The PDK used here is IHP SG13G2 with a modified .lib file: the timing, capacitance and power values were changed, while the .lef, .gds and wire RC files are unchanged. All results below are for the modified .lib, and differ from what the original PDK gives.

`src/rtl/mem_arb_pkg.sv`:
```
// Shared constants for the unified instruction/data memory arbiter.
package mem_arb_pkg;

    localparam logic [1:0] ST_IDLE   = 2'd0;
    localparam logic [1:0] ST_ACCESS = 2'd1;
    localparam logic [1:0] ST_RESP   = 2'd2;

    localparam logic PORT_I = 1'b0;
    localparam logic PORT_D = 1'b1;

    localparam int unsigned DEPTH_DEFAULT = 96;
    localparam int unsigned WORD_SHIFT    = 2;

endpackage

```
`src/rtl/rr_arbiter2.sv`:
```
// Two-way round-robin picker; the pointer remembers the last granted port.
module rr_arbiter2
    import mem_arb_pkg::*;
(
    input  logic       Clk,
    input  logic       Rst_n,
    input  logic [1:0] req,
    input  logic       advance,
    output logic [1:0] gnt
);

    logic last_q;

    always_comb begin
        gnt = req;
        // On a tie, favour whichever port did not win last time.
        if (req == 2'b11) begin
            gnt = (last_q == PORT_D) ? 2'b01 : 2'b10;
        end
    end

    always_ff @(posedge Clk or negedge Rst_n) begin
        if (!Rst_n) begin
            last_q <= PORT_D;
        end else if (advance && (|gnt)) begin
            last_q <= gnt[1];
        end
    end

endmodule

```
`src/rtl/imem_dmem_arbiter.sv`:
```
// Shares one single-port memory between fetch (I) and load/store (D) requesters
// with a fixed IDLE -> ACCESS -> RESP sequence.
module imem_dmem_arbiter
    import mem_arb_pkg::*;
#(
    parameter int unsigned DEPTH  = DEPTH_DEFAULT,
    parameter int unsigned ADDR_W = 32,
    parameter int unsigned DATA_W = 32
) (
    input  logic              Clk,
    input  logic              Rst_n,
    input  logic              IReq,
    input  logic [ADDR_W-1:0] IAddr,
    output logic              IAck,
    output logic [DATA_W-1:0] IRdata,
    output logic              IErr,
    input  logic              DReq,
    input  logic              DWe,
    input  logic [ADDR_W-1:0] DAddr,
    input  logic [DATA_W-1:0] DWdata,
    output logic              DAck,
    output logic [DATA_W-1:0] DRdata,
    output logic              DErr,
    output logic              MemWe,
    output logic [ADDR_W-1:0] MemAddr,
    output logic [DATA_W-1:0] MemWd,
    input  logic [DATA_W-1:0] MemRd,
    output logic              Busy
);

    logic [1:0]        state_q, state_d;
    logic              port_q;
    logic [ADDR_W-1:0] idx_q;
    logic              we_q;
    logic [DATA_W-1:0] wdata_q;
    logic              err_q;

    logic [1:0]        gnt;
    logic              sel_d;
    logic [ADDR_W-1:0] sel_addr;
    logic [ADDR_W-1:0] sel_idx;
    logic              sel_err;
    logic [DATA_W-1:0] rd_val;

    rr_arbiter2 u_arb (
        .Clk     (Clk),
        .Rst_n   (Rst_n),
        .req     ({DReq, IReq}),
        .advance (state_q == ST_IDLE),
        .gnt     (gnt)
    );

    always_comb begin
        sel_d    = gnt[1];
        sel_addr = sel_d ? DAddr : IAddr;
        sel_idx  = sel_addr >> WORD_SHIFT;
        sel_err  = (sel_addr[1:0] != 2'b00) || (sel_idx >= ADDR_W'(DEPTH));
        // Stores and faulted accesses return zero rather than whatever the memory drives.
        rd_val   = (err_q || we_q) ? '0 : MemRd;
    end

    always_comb begin
        state_d = state_q;
        unique case (state_q)
            ST_IDLE:   if (|gnt) state_d = ST_ACCESS;
            ST_ACCESS: state_d = ST_RESP;
            ST_RESP:   state_d = ST_IDLE;
            default:   state_d = ST_IDLE;
        endcase
    end

    always_ff @(posedge Clk or negedge Rst_n) begin
        if (!Rst_n) begin
            state_q <= ST_IDLE;
            port_q  <= PORT_I;
            idx_q   <= '0;
            we_q    <= 1'b0;
            wdata_q <= '0;
            err_q   <= 1'b0;
            IAck    <= 1'b0;
            IRdata  <= '0;
            IErr    <= 1'b0;
            DAck    <= 1'b0;
            DRdata  <= '0;
            DErr    <= 1'b0;
        end else begin
            state_q <= state_d;
            if (state_q == ST_IDLE && (|gnt)) begin
                port_q  <= sel_d;
                idx_q   <= sel_idx;
                we_q    <= sel_d & DWe;
                wdata_q <= sel_d ? DWdata : '0;
                err_q   <= sel_err;
            end
            if (state_q == ST_ACCESS) begin
                if (port_q == PORT_D) begin
                    DAck   <= 1'b1;
                    DRdata <= rd_val;
                    DErr   <= err_q;
                end else begin
                    IAck   <= 1'b1;
                    IRdata <= rd_val;
                    IErr   <= err_q;
                end
            end
            if (state_q == ST_RESP) begin
                IAck <= 1'b0;
                DAck <= 1'b0;
            end
        end
    end

    assign MemWe   = (state_q == ST_ACCESS) & we_q & ~err_q;
    assign MemAddr = idx_q;
    assign MemWd   = wdata_q;
    assign Busy    = (state_q != ST_IDLE);

endmodule

```
`config.mk`:
```
export PLATFORM = ihp-sg13g2
export DESIGN_NAME = imem_dmem_arbiter
export DESIGN_NICKNAME = d
export VERILOG_FILES = /design/src/rtl/mem_arb_pkg.sv /design/src/rtl/rr_arbiter2.sv /design/src/rtl/imem_dmem_arbiter.sv
export SDC_FILE = /design/constraint.sdc
export NUM_CORES = 1
export LEC_CHECK = 0
export BUFFER_PORTS_ARGS = -buffer_cell sg13g2_buf_2
export CAP_MARGIN = 20
export CELL_PAD_IN_SITES_DETAIL_PLACEMENT = 2
export CELL_PAD_IN_SITES_GLOBAL_PLACEMENT = 2
export CORE_UTILIZATION = 31
export DETAILED_ROUTE_END_ITERATION = 8
export HOLD_SLACK_MARGIN = 0.08
export LIB_FILES = /design/modified/sg13g2_stdcell_typ_1p20V_25C.lib
export PLACE_DENSITY = 0.9
export SYNTH_ARGS = -nofsm -noshare
export SYNTH_HDL_FRONTEND = slang
export SYNTH_HIERARCHICAL = 1
export SYNTH_SLANG_ARGS = --single-unit
```
`constraint.sdc`:
```
create_clock -name Clk -period 0.95 [get_ports Clk]
set_input_delay 0.095 -clock Clk [delete_from_list [all_inputs] [get_ports Clk]]
set_output_delay 0.095 -clock Clk [all_outputs]
set_load 0.05 [all_outputs]
```
`ihp-sg13g2_excerpts/config.mk`:
```
# Excerpt of ihp-sg13g2/config.mk
# The design's config.mk overrides what is set with ?=.
export DONT_USE_CELLS += \
sg13g2_lgcp_1 \
sg13g2_sighold \
sg13g2_slgcp_1 \
sg13g2_dfrbp_2
export MIN_ROUTING_LAYER    ?= Metal2
export MAX_ROUTING_LAYER    ?= Metal5
```
`ihp-sg13g2_excerpts/tech.lef`:
```
# Excerpt of ihp-sg13g2/lef/sg13g2_tech.lef
LAYER Metal2
  TYPE ROUTING ;
  DIRECTION VERTICAL ;
  PITCH 0.48 ;
  WIDTH 0.20 ;
END Metal2
LAYER Metal3
  TYPE ROUTING ;
  DIRECTION HORIZONTAL ;
  PITCH 0.42 ;
  WIDTH 0.20 ;
END Metal3
LAYER Metal4
  TYPE ROUTING ;
  DIRECTION VERTICAL ;
  PITCH 0.48 ;
  WIDTH 0.20 ;
END Metal4
LAYER Metal5
  TYPE ROUTING ;
  DIRECTION HORIZONTAL ;
  PITCH 0.42 ;
  WIDTH 0.20 ;
END Metal5
# Excerpt of ihp-sg13g2/lef/sg13g2_stdcell.lef
SITE CoreSite
  CLASS CORE ;
  SIZE 0.48 BY 3.78 ;
END CoreSite
```
`ihp-sg13g2_excerpts/setRC.tcl`:
```
# Excerpt of ihp-sg13g2/setRC.tcl
# Resistance in kohm and capacitance in pF, per um of wire. Final timing uses extracted values instead.
set_layer_rc -layer Metal2 -resistance 2.53519E-03 -capacitance 1.69121E-04
set_layer_rc -layer Metal3 -resistance 1.54329E-03 -capacitance 1.82832E-04
set_layer_rc -layer Metal4 -resistance 6.31424E-04 -capacitance 1.66454E-04
set_layer_rc -layer Metal5 -resistance 6.84051E-04 -capacitance 8.57431E-05
set_wire_rc -signal -resistance 2.07259E-03 -capacitance 1.73072E-04
set_wire_rc -clock -resistance 2.48603E-03 -capacitance 1.44812E-04
```
`ihp-sg13g2_excerpts/modified/cells.lib`:
```
/* Modified .lib (not the original IHP SG13G2 values) */
/* Excerpt of the modified library that the flow read. It holds, for a selection of cell families,
   the type with the most total area after synthesis of the first run. It also covers part of the
   worst setup path after synthesis of the first run. Some of that path's arcs have their delay
   table, with only the index points near the path's slews and loads. Of an arc's conditions, only
   those that set its delay on the path are kept. The other tables are samples, cut to their first
   index points. Other cells, attributes and tables are omitted. */
/* /design/modified/sg13g2_stdcell_typ_1p20V_25C.lib (modified) */
library (sg13g2_stdcell_typ_1p20V_25C) {
  delay_model : table_lookup;
  capacitive_load_unit (1,pf);
  leakage_power_unit : "1pW";
  time_unit : "1ns";
  voltage_unit : "1V";
  nom_voltage : 1.2;
  power_lut_template (POWER_7x7ds1) {
    variable_1 : input_transition_time;
    variable_2 : total_output_net_capacitance;
  }
  lu_table_template (TIMING_DELAY_7x7ds1) {
    variable_1 : input_net_transition;
    variable_2 : total_output_net_capacitance;
  }
  power_lut_template (passive_POWER_7x1ds1) {
    variable_1 : input_transition_time;
  }
  cell (sg13g2_a22oi_1) {
    area : 10.8486;
    cell_leakage_power : 91.6509;
    pin (Y) {
      direction : "output";
      function : "!((A1*A2)+(B1*B2))";
      max_capacitance : 0.3;
      timing () {
        related_pin : "A1";
        timing_sense : negative_unate;
        timing_type : combinational;
        cell_rise (TIMING_DELAY_7x7ds1) {
          index_1 ("0.0186, 0.0966, 0.174");
          index_2 ("0.001, 0.0234");
          values ( \
            "0.0492085, 0.16885", \
            "0.0746455, 0.199159", \
            "0.089772, 0.224387" \
          );
        }
      }
    }
    pin (A1) {
      direction : "input";
      capacitance : 0.00403469;
    }
    pin (A2) {
      direction : "input";
      capacitance : 0.0040244;
    }
    pin (B1) {
      direction : "input";
      capacitance : 0.00394923;
    }
    pin (B2) {
      direction : "input";
      capacitance : 0.00392001;
    }
  }
  cell (sg13g2_and2_1) {
    area : 9.072;
    cell_leakage_power : 114.216;
    pin (X) {
      direction : "output";
      function : "(A*B)";
      max_capacitance : 0.3;
      timing () {
        related_pin : "B";
        timing_sense : positive_unate;
        timing_type : combinational;
        cell_fall (TIMING_DELAY_7x7ds1) {
          index_1 ("0.0186, 0.0966");
          index_2 ("0.001, 0.0234");
          values ( \
            "0.0436258, 0.0837552", \
            "0.0691298, 0.110062" \
          );
        }
      }
    }
    pin (A) {
      direction : "input";
      capacitance : 0.00256799;
    }
    pin (B) {
      direction : "input";
      capacitance : 0.00256148;
    }
  }
  cell (sg13g2_buf_16) {
    area : 45.36;
    pin (X) {
      direction : "output";
      function : "A";
      max_capacitance : 4.8;
      timing () {
        related_pin : "A";
        timing_sense : positive_unate;
        timing_type : combinational;
        cell_rise (TIMING_DELAY_7x7ds1) {
          index_1 ("0.0186, 0.0966");
          index_2 ("0.001, 0.3744");
          values ( \
            "0.0492532, 0.114349", \
            "0.0823768, 0.148523" \
          );
        }
      }
    }
    pin (A) {
      direction : "input";
      capacitance : 0.0204599;
    }
  }
  cell (sg13g2_buf_8) {
    area : 23.5872;
    cell_leakage_power : 616.494;
    pin (X) {
      direction : "output";
      function : "A";
      max_capacitance : 2.4;
    }
    pin (A) {
      direction : "input";
      capacitance : 0.0102789;
    }
  }
  cell (sg13g2_dfrbpq_1) {
    area : 48.9888;
    cell_leakage_power : 342.046;
    pin (Q) {
      direction : "output";
      function : "IQ";
      max_capacitance : 0.3;
      timing () {
        related_pin : "CLK";
        timing_sense : non_unate;
        timing_type : rising_edge;
        cell_fall (TIMING_DELAY_7x7ds1) {
          index_1 ("0.0186, 0.0966");
          index_2 ("0.001, 0.0234");
          values ( \
            "0.0941138, 0.127562", \
            "0.117055, 0.15058" \
          );
        }
      }
    }
    pin (CLK) {
      direction : "input";
      capacitance : 0.00396064;
      internal_power () {
        rise_power (passive_POWER_7x1ds1) {
          index_1 ("0.0186, 0.0966, 0.174");
          values ( \
            "0.0107154, 0.0103407, 0.0103663" \
          );
        }
      }
    }
    pin (D) {
      direction : "input";
      capacitance : 0.00203006;
    }
    pin (RESET_B) {
      direction : "input";
      capacitance : 0.00727392;
    }
    ff (IQ,IQN) {
      clear : "RESET_B'";
      clocked_on : "CLK";
      next_state : "D";
    }
  }
  cell (sg13g2_inv_1) {
    area : 5.4432;
    cell_leakage_power : 68.6735;
    pin (Y) {
      direction : "output";
      function : "!(A)";
      max_capacitance : 0.3;
      timing () {
        related_pin : "A";
        timing_sense : negative_unate;
        timing_type : combinational;
        cell_rise (TIMING_DELAY_7x7ds1) {
          index_1 ("0.0186, 0.0966, 0.174");
          index_2 ("0.001, 0.0234, 0.039");
          values ( \
            "0.0170687, 0.0704644, 0.106354", \
            "0.0330617, 0.105725, 0.143044", \
            "0.0410512, 0.133655, 0.175327" \
          );
        }
      }
    }
    pin (A) {
      direction : "input";
      capacitance : 0.00295347;
    }
  }
  cell (sg13g2_nand2_1) {
    area : 7.2576;
    cell_leakage_power : 81.2456;
    pin (Y) {
      direction : "output";
      function : "!(A*B)";
      max_capacitance : 0.3;
      timing () {
        related_pin : "B";
        timing_sense : negative_unate;
        timing_type : combinational;
        cell_fall (TIMING_DELAY_7x7ds1) {
          index_1 ("0.0186, 0.0966");
          index_2 ("0.001, 0.0234");
          values ( \
            "0.0231402, 0.0845955", \
            "0.0393983, 0.10894" \
          );
        }
      }
      internal_power () {
        related_pin : "B";
        rise_power (POWER_7x7ds1) {
          index_1 ("0.0186, 0.0966");
          index_2 ("0.001, 0.0234");
          values ( \
            "0.00216751, 0.00233145", \
            "0.001998, 0.00218019" \
          );
        }
      }
    }
    pin (A) {
      direction : "input";
      capacitance : 0.00337654;
    }
    pin (B) {
      direction : "input";
      capacitance : 0.0034844;
    }
  }
  cell (sg13g2_nand2b_1) {
    area : 9.072;
    pin (Y) {
      direction : "output";
      function : "!(!A_N*B)";
      max_capacitance : 0.3;
      timing () {
        related_pin : "A_N";
        timing_sense : positive_unate;
        timing_type : combinational;
        cell_fall (TIMING_DELAY_7x7ds1) {
          index_1 ("0.0186, 0.0966");
          index_2 ("0.001, 0.0234");
          values ( \
            "0.0413492, 0.104733", \
            "0.0626063, 0.126381" \
          );
        }
      }
    }
    pin (A_N) {
      direction : "input";
      capacitance : 0.00262335;
    }
    pin (B) {
      direction : "input";
      capacitance : 0.00353968;
    }
  }
  cell (sg13g2_nor4_1) {
    area : 10.8864;
    cell_leakage_power : 79.8094;
    pin (Y) {
      direction : "output";
      function : "!(A+B+C+D)";
      max_capacitance : 0.3;
      timing () {
        related_pin : "A";
        timing_sense : negative_unate;
        timing_type : combinational;
        cell_rise (TIMING_DELAY_7x7ds1) {
          index_1 ("0.0186, 0.0966");
          index_2 ("0.001, 0.0234, 0.039");
          values ( \
            "0.0776329, 0.256343, 0.3792", \
            "0.0945779, 0.273811, 0.396978" \
          );
        }
      }
    }
    pin (A) {
      direction : "input";
      capacitance : 0.00430092;
    }
    pin (B) {
      direction : "input";
      capacitance : 0.00432432;
    }
    pin (C) {
      direction : "input";
      capacitance : 0.00428016;
    }
    pin (D) {
      direction : "input";
      capacitance : 0.00407893;
    }
  }
  cell (sg13g2_o21ai_1) {
    area : 9.072;
    cell_leakage_power : 101.312;
    pin (Y) {
      direction : "output";
      function : "!((A1+A2)*B1)";
      max_capacitance : 0.3;
      timing () {
        related_pin : "A1";
        timing_sense : negative_unate;
        timing_type : combinational;
        cell_rise (TIMING_DELAY_7x7ds1) {
          index_1 ("0.0186, 0.0966");
          index_2 ("0.001, 0.0234");
          values ( \
            "0.0641678, 0.214682", \
            "0.0915344, 0.245791" \
          );
        }
      }
      timing () {
        related_pin : "B1";
        timing_sense : negative_unate;
        timing_type : combinational;
        when : "(!A1 * A2)";
        cell_rise (TIMING_DELAY_7x7ds1) {
          index_1 ("0.0186, 0.0966");
          index_2 ("0.001, 0.0234");
          values ( \
            "0.0251628, 0.0997085", \
            "0.0479923, 0.141366" \
          );
        }
      }
      internal_power () {
        related_pin : "B1";
        rise_power (POWER_7x7ds1) {
          index_1 ("0.0186, 0.0966, 0.174");
          index_2 ("0.001, 0.0234");
          values ( \
            "0.0012083, 0.00157471", \
            "0.00109887, 0.00140631", \
            "0.00120466, 0.00130311" \
          );
        }
      }
    }
    pin (A1) {
      direction : "input";
      capacitance : 0.0043493;
    }
    pin (A2) {
      direction : "input";
      capacitance : 0.00430937;
    }
    pin (B1) {
      direction : "input";
      capacitance : 0.00414042;
    }
  }
  cell (sg13g2_tielo) {
    area : 7.2576;
    cell_leakage_power : 29.5025;
    pin (L_LO) {
      direction : "output";
      function : "0";
    }
  }
}
```
# results with the modified .lib
== Cells and area after synthesis of the first run, for the excerpt's cell types ==
Cells by type
  dfrbpq_1: number 136, area 6662.5 um2
  nand2_1: number 130, area 943.5 um2
  o21ai_1: number 102, area 925.3 um2
  a22oi_1: number 34, area 368.9 um2
  buf_8: number 12, area 283.0 um2
  and2_1: number 31, area 281.2 um2
  inv_1: number 41, area 223.2 um2
  nor4_1: number 12, area 130.6 um2
  buf_16: number 2, area 90.7 um2
  nand2b_1: number 1, area 9.1 um2
  tielo: number 1, area 7.3 um2
  types not in the excerpt (17): number 79, area 776.6 um2
  total: number 581, area 10701.9 um2

== Slew, load and delay along the worst setup path after synthesis of the first run ==
OpenSTA, ideal clock, no wires.
Start of the path
  path kind: flip-flop to flip-flop
  clock arrival at the launching flip-flop: 0.0000 ns
Arc by arc
  dfrbpq_1: pins CLK->Q, transitions rise->fall, input slew 0.0000 ns, output load 0.0135 pF, cell delay 0.1073 ns, arrival at the output 0.1073 ns
  nand2b_1: pins A_N->Y, transitions fall->fall, input slew 0.0307 ns, output load 0.0025 pF, cell delay 0.0489 ns, arrival at the output 0.1562 ns
  and2_1: pins B->X, transitions fall->fall, input slew 0.0205 ns, output load 0.0101 pF, cell delay 0.0606 ns, arrival at the output 0.2168 ns
  buf_8: pins A->X, transitions fall->fall, input slew 0.0297 ns, output load 0.0267 pF, cell delay 0.0681 ns, arrival at the output 0.2849 ns
  o21ai_1: pins A1->Y, transitions fall->rise, input slew 0.0228 ns, output load 0.0104 pF, cell delay 0.1292 ns, arrival at the output 0.4142 ns
  buf_8: pins A->X, transitions rise->rise, input slew 0.1357 ns, output load 0.0672 pF, cell delay 0.1169 ns, arrival at the output 0.5310 ns
  buf_16: pins A->X, transitions rise->rise, input slew 0.0446 ns, output load 0.0767 pF, cell delay 0.0736 ns, arrival at the output 0.6046 ns
  buf_16: pins A->X, transitions rise->rise, input slew 0.0298 ns, output load 0.0362 pF, cell delay 0.0602 ns, arrival at the output 0.6648 ns
  nand2_1: pins B->Y, transitions rise->fall, input slew 0.0207 ns, output load 0.0040 pF, cell delay 0.0319 ns, arrival at the output 0.6966 ns
  o21ai_1: pins B1->Y, transitions fall->rise, input slew 0.0370 ns, output load 0.0020 pF, cell delay 0.0341 ns, arrival at the output 0.7308 ns
End of the path
  arrival time: 0.7308 ns
  data required time: 0.8717 ns
  path slack: 0.1409 ns

# results with the modified .lib
==> results of run 1 <==
==> area by class of cell <==
| type | instances | area, um^2 | area share, % |
|---|---|---|---|
| Clock buffer | 57 | 1620 | 9.21 |
| Inverter | 42 | 230 | 1.31 |
| Timing Repair Buffer | 504 | 5860 | 33.3 |
| Sequential cell | 136 | 6670 | 37.9 |
| Multi-Input combinational cell | 362 | 3200 | 18.2 |
| Tie cell | 2 | 14.5 | 0.0825 |
==> cells in the final DEF (no fill, tap or decap), types with 3 or more instances in the layout <==
cell type,netlist,routed
nor4_2,0,3
inv_1,41,41
buf_16,2,18
buf_2,8,286
dlygate4sd3_1,0,132
a22oi_1,34,34
buf_4,9,20
nand2_1,130,130
dfrbpq_1,136,134
o21ai_1,102,102
buf_8,12,53
nor2_2,3,3
buf_1,9,52
a21oi_1,33,33
and2_1,31,30
nor4_1,12,9
==> tightest hold or removal path, cell delays in order <==
cell	delay, ns
buf_2	0.06
and2_2	0.07
buf_8	0.07
and2_1	0.05
a21oi_1	0.07
o21ai_1	0.07
==> state kept, by name, indices dropped and copies added (netlist names) <==
| register | cells |
|---|---|
| MemAddr | 30 |
| IAck | 1 |
| IRdata | 32 |
| DAck | 1 |
| err_q | 1 |
| we_q | 1 |
| IErr | 1 |
| DRdata | 32 |
| DErr | 1 |
| MemWd | 32 |
| state_q | 2 |
| u_arb/last_q | 1 |
| port_q | 1 |
==> metrics by stage <==
stage               total power [mW]  setup slack, ns  setup TNS [ns]  area (um^2)
finish                          28.0           0.0124               0        17600
global route                    28.9          -0.0189          -0.112        17600
CTS                             27.3          0.00703               0        17400
detailed placement              17.8         -0.00664        -0.00907        13600
global placement                17.5           0.0380               0        13600
floorplan                       14.9            0.141               0        10700
==> layer usage <==
metal,track usage (%),vias to the layer above
Metal3,16.7,223
Metal5,0,-
Metal2,34.1,3369
Metal4,0.929,2
Metal1,-,3105
==> worst min path at each step <==
stage | endpoint | depth (start not counted)
after floorplan | DAck$_DFFE_PN0P_ | 0
after CTS | MemAddr[0]$_DFFE_PN0P_ | 6
after global placement | IRdata[7]$_DFFE_PN0P_ | 2
final | MemAddr[0]$_DFFE_PN0P_ | 6
after global routing | MemAddr[0]$_DFFE_PN0P_ | 6
after detailed placement | DRdata[7]$_DFFE_PN0P_ | 2
==> power by group through the flow <==
stage	logic, mW	registers [mW]	clock network, mW
final	8.65	10.2	9.19
after global routing	9.10	10.3	9.49
after CTS	8.12	10.1	9.08
after detailed placement	7.61	10.2	0
after global placement	7.38	10.1	0
after floorplan	2.82	12.1	0
==> timing repair <==
action | in CTS | in global routing
endpoints found under the setup margin | 2 | 46
pin swaps | 1 | 11
hold buffers | 132 | 0
resized for setup | 1 | 23
setup buffers | 1 | 5
hold endpoints to repair | 131 | 0
==> cells by family after synthesis <==
kind of cell	count (synthesis)	share of synthesized area, %
DFF	136	62.3
and+or+nand+nor	192	14.5
buffers and inverters	82	8.15
other	1	0.0678
AOI/OAI and AO/OA	170	15.0
==> results_dict.tcl, run 1 <==
set metrics [dict create \
    cts.sinks 136 \
    seqPwrFrac_pct 36.3 \
    yosys.area.top_type_share_pct 62.3 \
    cp_top_family "buffers and inverters" \
    violations "fanout limit" \
    crit_buf_inv 6 \
    nWellTaps 0 \
    clkPwrFrac_pct 32.8 \
    cp_cell_sequence "dlygate4sd3_1 > buf_2 > nand2b_1 > and2_2 > buf_8 > inv_2 > buf_4 > buf_4 > a21oi_1 > o21ai_1" \
    p_sw_share_pct 31.8 \
    r2r-end "MemAddr[5]$_DFFE_PN0P_" \
    worstSkewPairLatency_ns 0.35 \
    clockBufferDepth 3 \
    wl_metal4_um 2130 \
    initial_utilization_pct 31.8 \
    final_util_pct 52.3 \
    relSlewSlack_pct 89.2 \
    row_count 48 \
    startpoint_type "input pin" \
    top_layer_used "Metal5" \
    fp.coreArea_um2 33600 \
    worstPathArrival_ns 1.20 \
    cts_root_buf "buf_8" \
    synth_area_um2 10700 \
    yosysMostFrequentCell "dfrbpq_1" \
    cpMostUsedCell "buf_4" \
    antenna_found_initial 0 \
    cp_data_required_time_ns 1.21 \
    synth_area_per_cell_um2 18.4 \
    worstHoldStart "DReq" \
    path_clk_slew_ns 0.03 \
    fp.dieH_um 221 \
    io_pins 267 \
    timing.fmax_ghz 1.07 \
    finalCritPeriodShare_pct 98.7 \
    seq_area_frac_synth_pct 62.3 \
    finalNetCount 1230 \
    crit_cells 10 \
    drt-total-wl_um 46300 \
    final.fill_count 2021 \
    critical_path.slowest_cell "dlygate4sd3_1" \
    netlist_instances 581 \
    r2r_slack_ns 0.03 \
    yosys-top-cells-count "dfrbpq_1, nand2_1, o21ai_1" \
    yosysWarningCount 4 \
    final_cells 1103 \
    p_comb_share_pct 30.9 \
    status "complete, but fails checks" \
    grt_use_total_pct 12.4 \
    dr.pass1.iters 4 \
    wl_metal2_um 26200 \
    r2r.worst_path.cells 8 \
    power_density_nw_per_um2 1590 \
    drt_iter0_drc 455 \
    hpwl_um 27000 \
    worstPathMaxFanout 7 \
    die_x_um 221 \
    vias_per_cell 6.07 \
    grt_max_degree 17 \
    finClkSkew_ns 0.0126 \
    fin_hold_ws_ns 0.176 \
    drive_above_1_share_pct 35.4 \
    cts_inserted_buffers 49 \
    min_path_type "input pin to flip-flop" \
    cts_tree "done" \
    cap_viol_max_count 0 \
    cpPeakStageDelay_ns 0.32 \
    slew_violations 0 \
    synth_top_area_cell "dfrbpq_1" \
    p_leak_nw 683 \
    rsz0062_at_grt "yes" \
    synth.distinct_cells 28 \
    tightestPinTransition_ns 0.272 \
    internal_power_mw 19.1 \
    vias 6699 \
    drv_fanout 1 \
    period_needed_ns 0.938 \
    endpoint "MemAddr[5]$_DFFE_PN0P_" \
    grt_pass1_vias 7164 \
    finalSetupViolations 0 \
    die-area_um2 48800 \
    rr_startpoint "u_arb/last_q$_DFFE_PN1P_" \
    drc 0 \
    post-place-cells 908 \
    yosys_most_used_dff "dfrbpq_1" \
    ant_nets 0 \
    hold_violations 0 \
    place.gp.congestion 0.600 \
    synthTopCellsByArea "dfrbpq_1, nand2_1, o21ai_1" \
    metal3_length_um 17900 \
    overflow 0 \
    crit_start "IReq" \
    avgRoutedWirePerCell_um 41.9 \
    crit_path_end_kind "flip-flop" \
    io_buffers 264 \
    path_class "input pin to flip-flop" \
    synth_seq_cells 136 \
    diodes 0 \
    vdd_drop_max_v 0.0284 \
    grt_pass1_wl_um 65600 \
    syn_to_final_growth_pct 64.3 \
    p_switching_mw 8.91 \
    htreeDepth 5 \
]
Power figures use the tool's default switching activity.
==> run 2: changes to the inputs <==
- CORE_UTILIZATION: 31 -> 32
- PLACE_DENSITY: 0.9 -> 0.91
- SYNTH_HIERARCHICAL: 1 -> unset
# results with the modified .lib
==> run 2 against run 1 <==
  * The run still ends with fanout limit unresolved
  * Sequential power is 4% higher
  * Count of clock-buffer cells in the layout grew 1
  * Hold slack got worse by 0.058 ns
  * Fmax grew 1.1%
  * Combinational power about the same
  * Total power rose by 1.2%
  * Sequential share of layout area grew 0.63 points
  * Non-clock buffer count fell by 15
  * Flip-flop and latch count is the same
  * Synthesized cell count decreased by 12%
  * Area after synthesis down 2.1%
  * Via count fell by 10%
  * Largest cell class unchanged
  * Largest power group unchanged
==> results_dict.tcl, run 2 <==
set metrics [dict create \
    status "complete, but fails checks" \
    violations "fanout limit" \
    period_needed_ns 0.927 \
    r2r.worst_path.cells 7 \
    grt_use_total_pct 11.6 \
    synth_top_area_cell "dfrbpq_1" \
    avgRoutedWirePerCell_um 40.1 \
    cts_inserted_buffers 49 \
    diodes 0 \
    place.gp.congestion 0.587 \
    power_density_nw_per_um2 1640 \
    cts.sinks 136 \
    synthTopCellsByArea "dfrbpq_1, mux2_1, nand2_1" \
    internal_power_mw 19.4 \
    finClkSkew_ns 0.0111 \
    rsz0062_at_grt "yes" \
    rr_startpoint "state_q[1]$_DFFE_PN0P_" \
    drc 0 \
    die_x_um 216 \
    finalNetCount 1152 \
    drv_fanout 1 \
    synth_area_per_cell_um2 20.5 \
    hpwl_um 25100 \
    cts_root_buf "buf_8" \
    worstPathMaxFanout 8 \
    finalSetupViolations 0 \
    synth_area_um2 10500 \
    min_path_type "input pin to flip-flop" \
    r2r_slack_ns 0.02 \
    yosysWarningCount 1 \
    dr.pass1.iters 4 \
    netlist_instances 512 \
    clockBufferDepth 3 \
    path_clk_slew_ns 0.03 \
    yosys.area.top_type_share_pct 63.6 \
    grt_max_degree 17 \
    crit_start "state_q[1]$_DFFE_PN0P_" \
    wl_metal4_um 980 \
    initial_utilization_pct 32.7 \
    setup_ws_ns 0.0226 \
    synth_mux_area_share_pct 10.4 \
    final_cells 1026 \
    synth-compound-area-share_pct 10.0 \
    grt_pass1_wl_um 58700 \
    timing.fmax_ghz 1.08 \
    crit_path_end_kind "flip-flop" \
    drt-total-wl_um 41200 \
    ant_nets 0 \
    clkPwrFrac_pct 32.3 \
    nWellTaps 0 \
    post-place-ws_ns 0.0361 \
    overflow 0 \
    path_class "flip-flop to flip-flop" \
    io_buffers 264 \
    drive_above_1_share_pct 37.2 \
    grt_pass1_vias 6590 \
    layout_common_cells "buf_2, dfrbpq_1, dlygate4sd3_1, nand2_1, o21ai_1" \
    p_switching_mw 8.93 \
    worstPathArrival_ns 1.20 \
    syn_to_final_growth_pct 65.1 \
    antenna_found_initial 0 \
    yosys-top-cells-count "dfrbpq_1, nand2_1, o21ai_1" \
    metal3_length_um 15600 \
    row_count 47 \
    cap_viol_max_count 0 \
    tightestPinTransition_ns 0.293 \
    startpoint_type "flip-flop" \
    htreeDepth 5 \
    synth-simple-area-share_pct 10.0 \
    vias_per_cell 5.86 \
    io_pins 267 \
    hold_path_depth 6 \
    p_sw_share_pct 31.5 \
    totalPowerFinal_mw 28.4 \
    relSlewSlack_pct 88.3 \
    finalCritPeriodShare_pct 97.6 \
    r2r-end "MemAddr[13]$_DFFE_PN0P_" \
    fp.dieH_um 216 \
    synth.distinct_cells 26 \
    yosysMostFrequentCell "dfrbpq_1" \
    vias 6015 \
    layout_commonest_cell "buf_2" \
    top_layer_used "Metal4" \
    cp_data_required_time_ns 1.22 \
    fp.coreArea_um2 32100 \
    yosys_most_used_dff "dfrbpq_1" \
    hold_violations 0 \
    p_leak_nw 642 \
    holdPathEnd "err_q$_DFFE_PN0P_" \
    seqPwrFrac_pct 37.3 \
    synth_seq_cells 136 \
    synth_comb_area_leader "multiplexers" \
    wl_metal2_um 24600 \
    worstSkewPairLatency_ns 0.35 \
    cts_tree "done" \
    tns_ns 0 \
    drt_iter0_drc 306 \
    post-place-cells 826 \
    die-area_um2 46600 \
    p_comb_share_pct 30.4 \
    seq_area_frac_synth_pct 63.6 \
    worstHoldStart "DAddr[1]" \
    synth-xor-area-share_pct 0 \
    vdd_drop_max_v 0.0308 \
    slew_violations 0 \
]
run 2: logic make-up after synthesis:
logic type | count (synthesis)
DFF | 136
and+or+nand+nor | 134
AOI/OAI and AO/OA | 109
muxes | 60
buffers and inverters | 72
other | 1
run 2: cell type report:
cell class | count | area [um^2]
Inverter | 38 | 209
Multi-Input combinational cell | 303 | 3220
Tie cell | 2 | 14.5
Sequential cell | 136 | 6660
Fill cell | 1854 | 14800
Timing Repair Buffer | 489 | 5570
Clock buffer | 58 | 1630
run 2: repair_timing:
action / CTS / global route
endpoints found under the hold margin: 146 / 0
hold buffers: 130 / 0
setup buffers: 2 / 10
pin swaps: 0 / 11
setup endpoints to repair: 1 / 62
resized for setup: 3 / 17
run 2: worst max-delay path by stage:
stage                                    endpoint  cells past startpoint
after floorplan              MemWd[0]$_DFFE_PN0P_                      7
after global placement     IRdata[27]$_DFFE_PN0P_                      6
after detailed placement   IRdata[14]$_DFFE_PN0P_                      6
after CTS                                   MemWe                      4
after global routing       state_q[1]$_DFFE_PN0P_                     11
final                     MemAddr[13]$_DFFE_PN0P_                      7
run 2: power by group through the flow:
| stage | combinational (mW) | clock [mW] | sequential [mW] |
|---|---|---|---|
| after floorplan | 2.32 | 0 | 12.9 |
| after global placement | 7.47 | 0 | 10.5 |
| after detailed placement | 7.68 | 0 | 10.5 |
| after CTS | 8.15 | 9.11 | 10.5 |
| after global routing | 9.04 | 9.48 | 10.7 |
| final | 8.62 | 9.16 | 10.6 |
run 2: metrics by stage:
stage	hold WS (ns)	util [%]	instance area [um^2]
4_1_cts	0.117	53.5	17200
5_1_grt	0.146	53.9	17300
3_5_place_dp	0.186	41.7	13400
2_1_floorplan	0.154	-	10500
6_report	0.118	53.9	17300
3_3_place_gp	0.181	41.7	13400
run 2: routing by layer:
metal | vias to the layer above | track usage, %
Metal1 | 2875 | -
Metal2 | 3026 | 32.4
Metal3 | 114 | 15.3
Metal4 | 0 | 0.456
Metal5 | - | 0
run 2: critical path: stages, from the launching register on:
cell and delay, ns:
dfrbpq_2 0.11, or2_2 0.15, or2_2 0.18, buf_2 0.09, inv_2 0.05, buf_8 0.08
buf_8 0.08, mux2_1 0.11
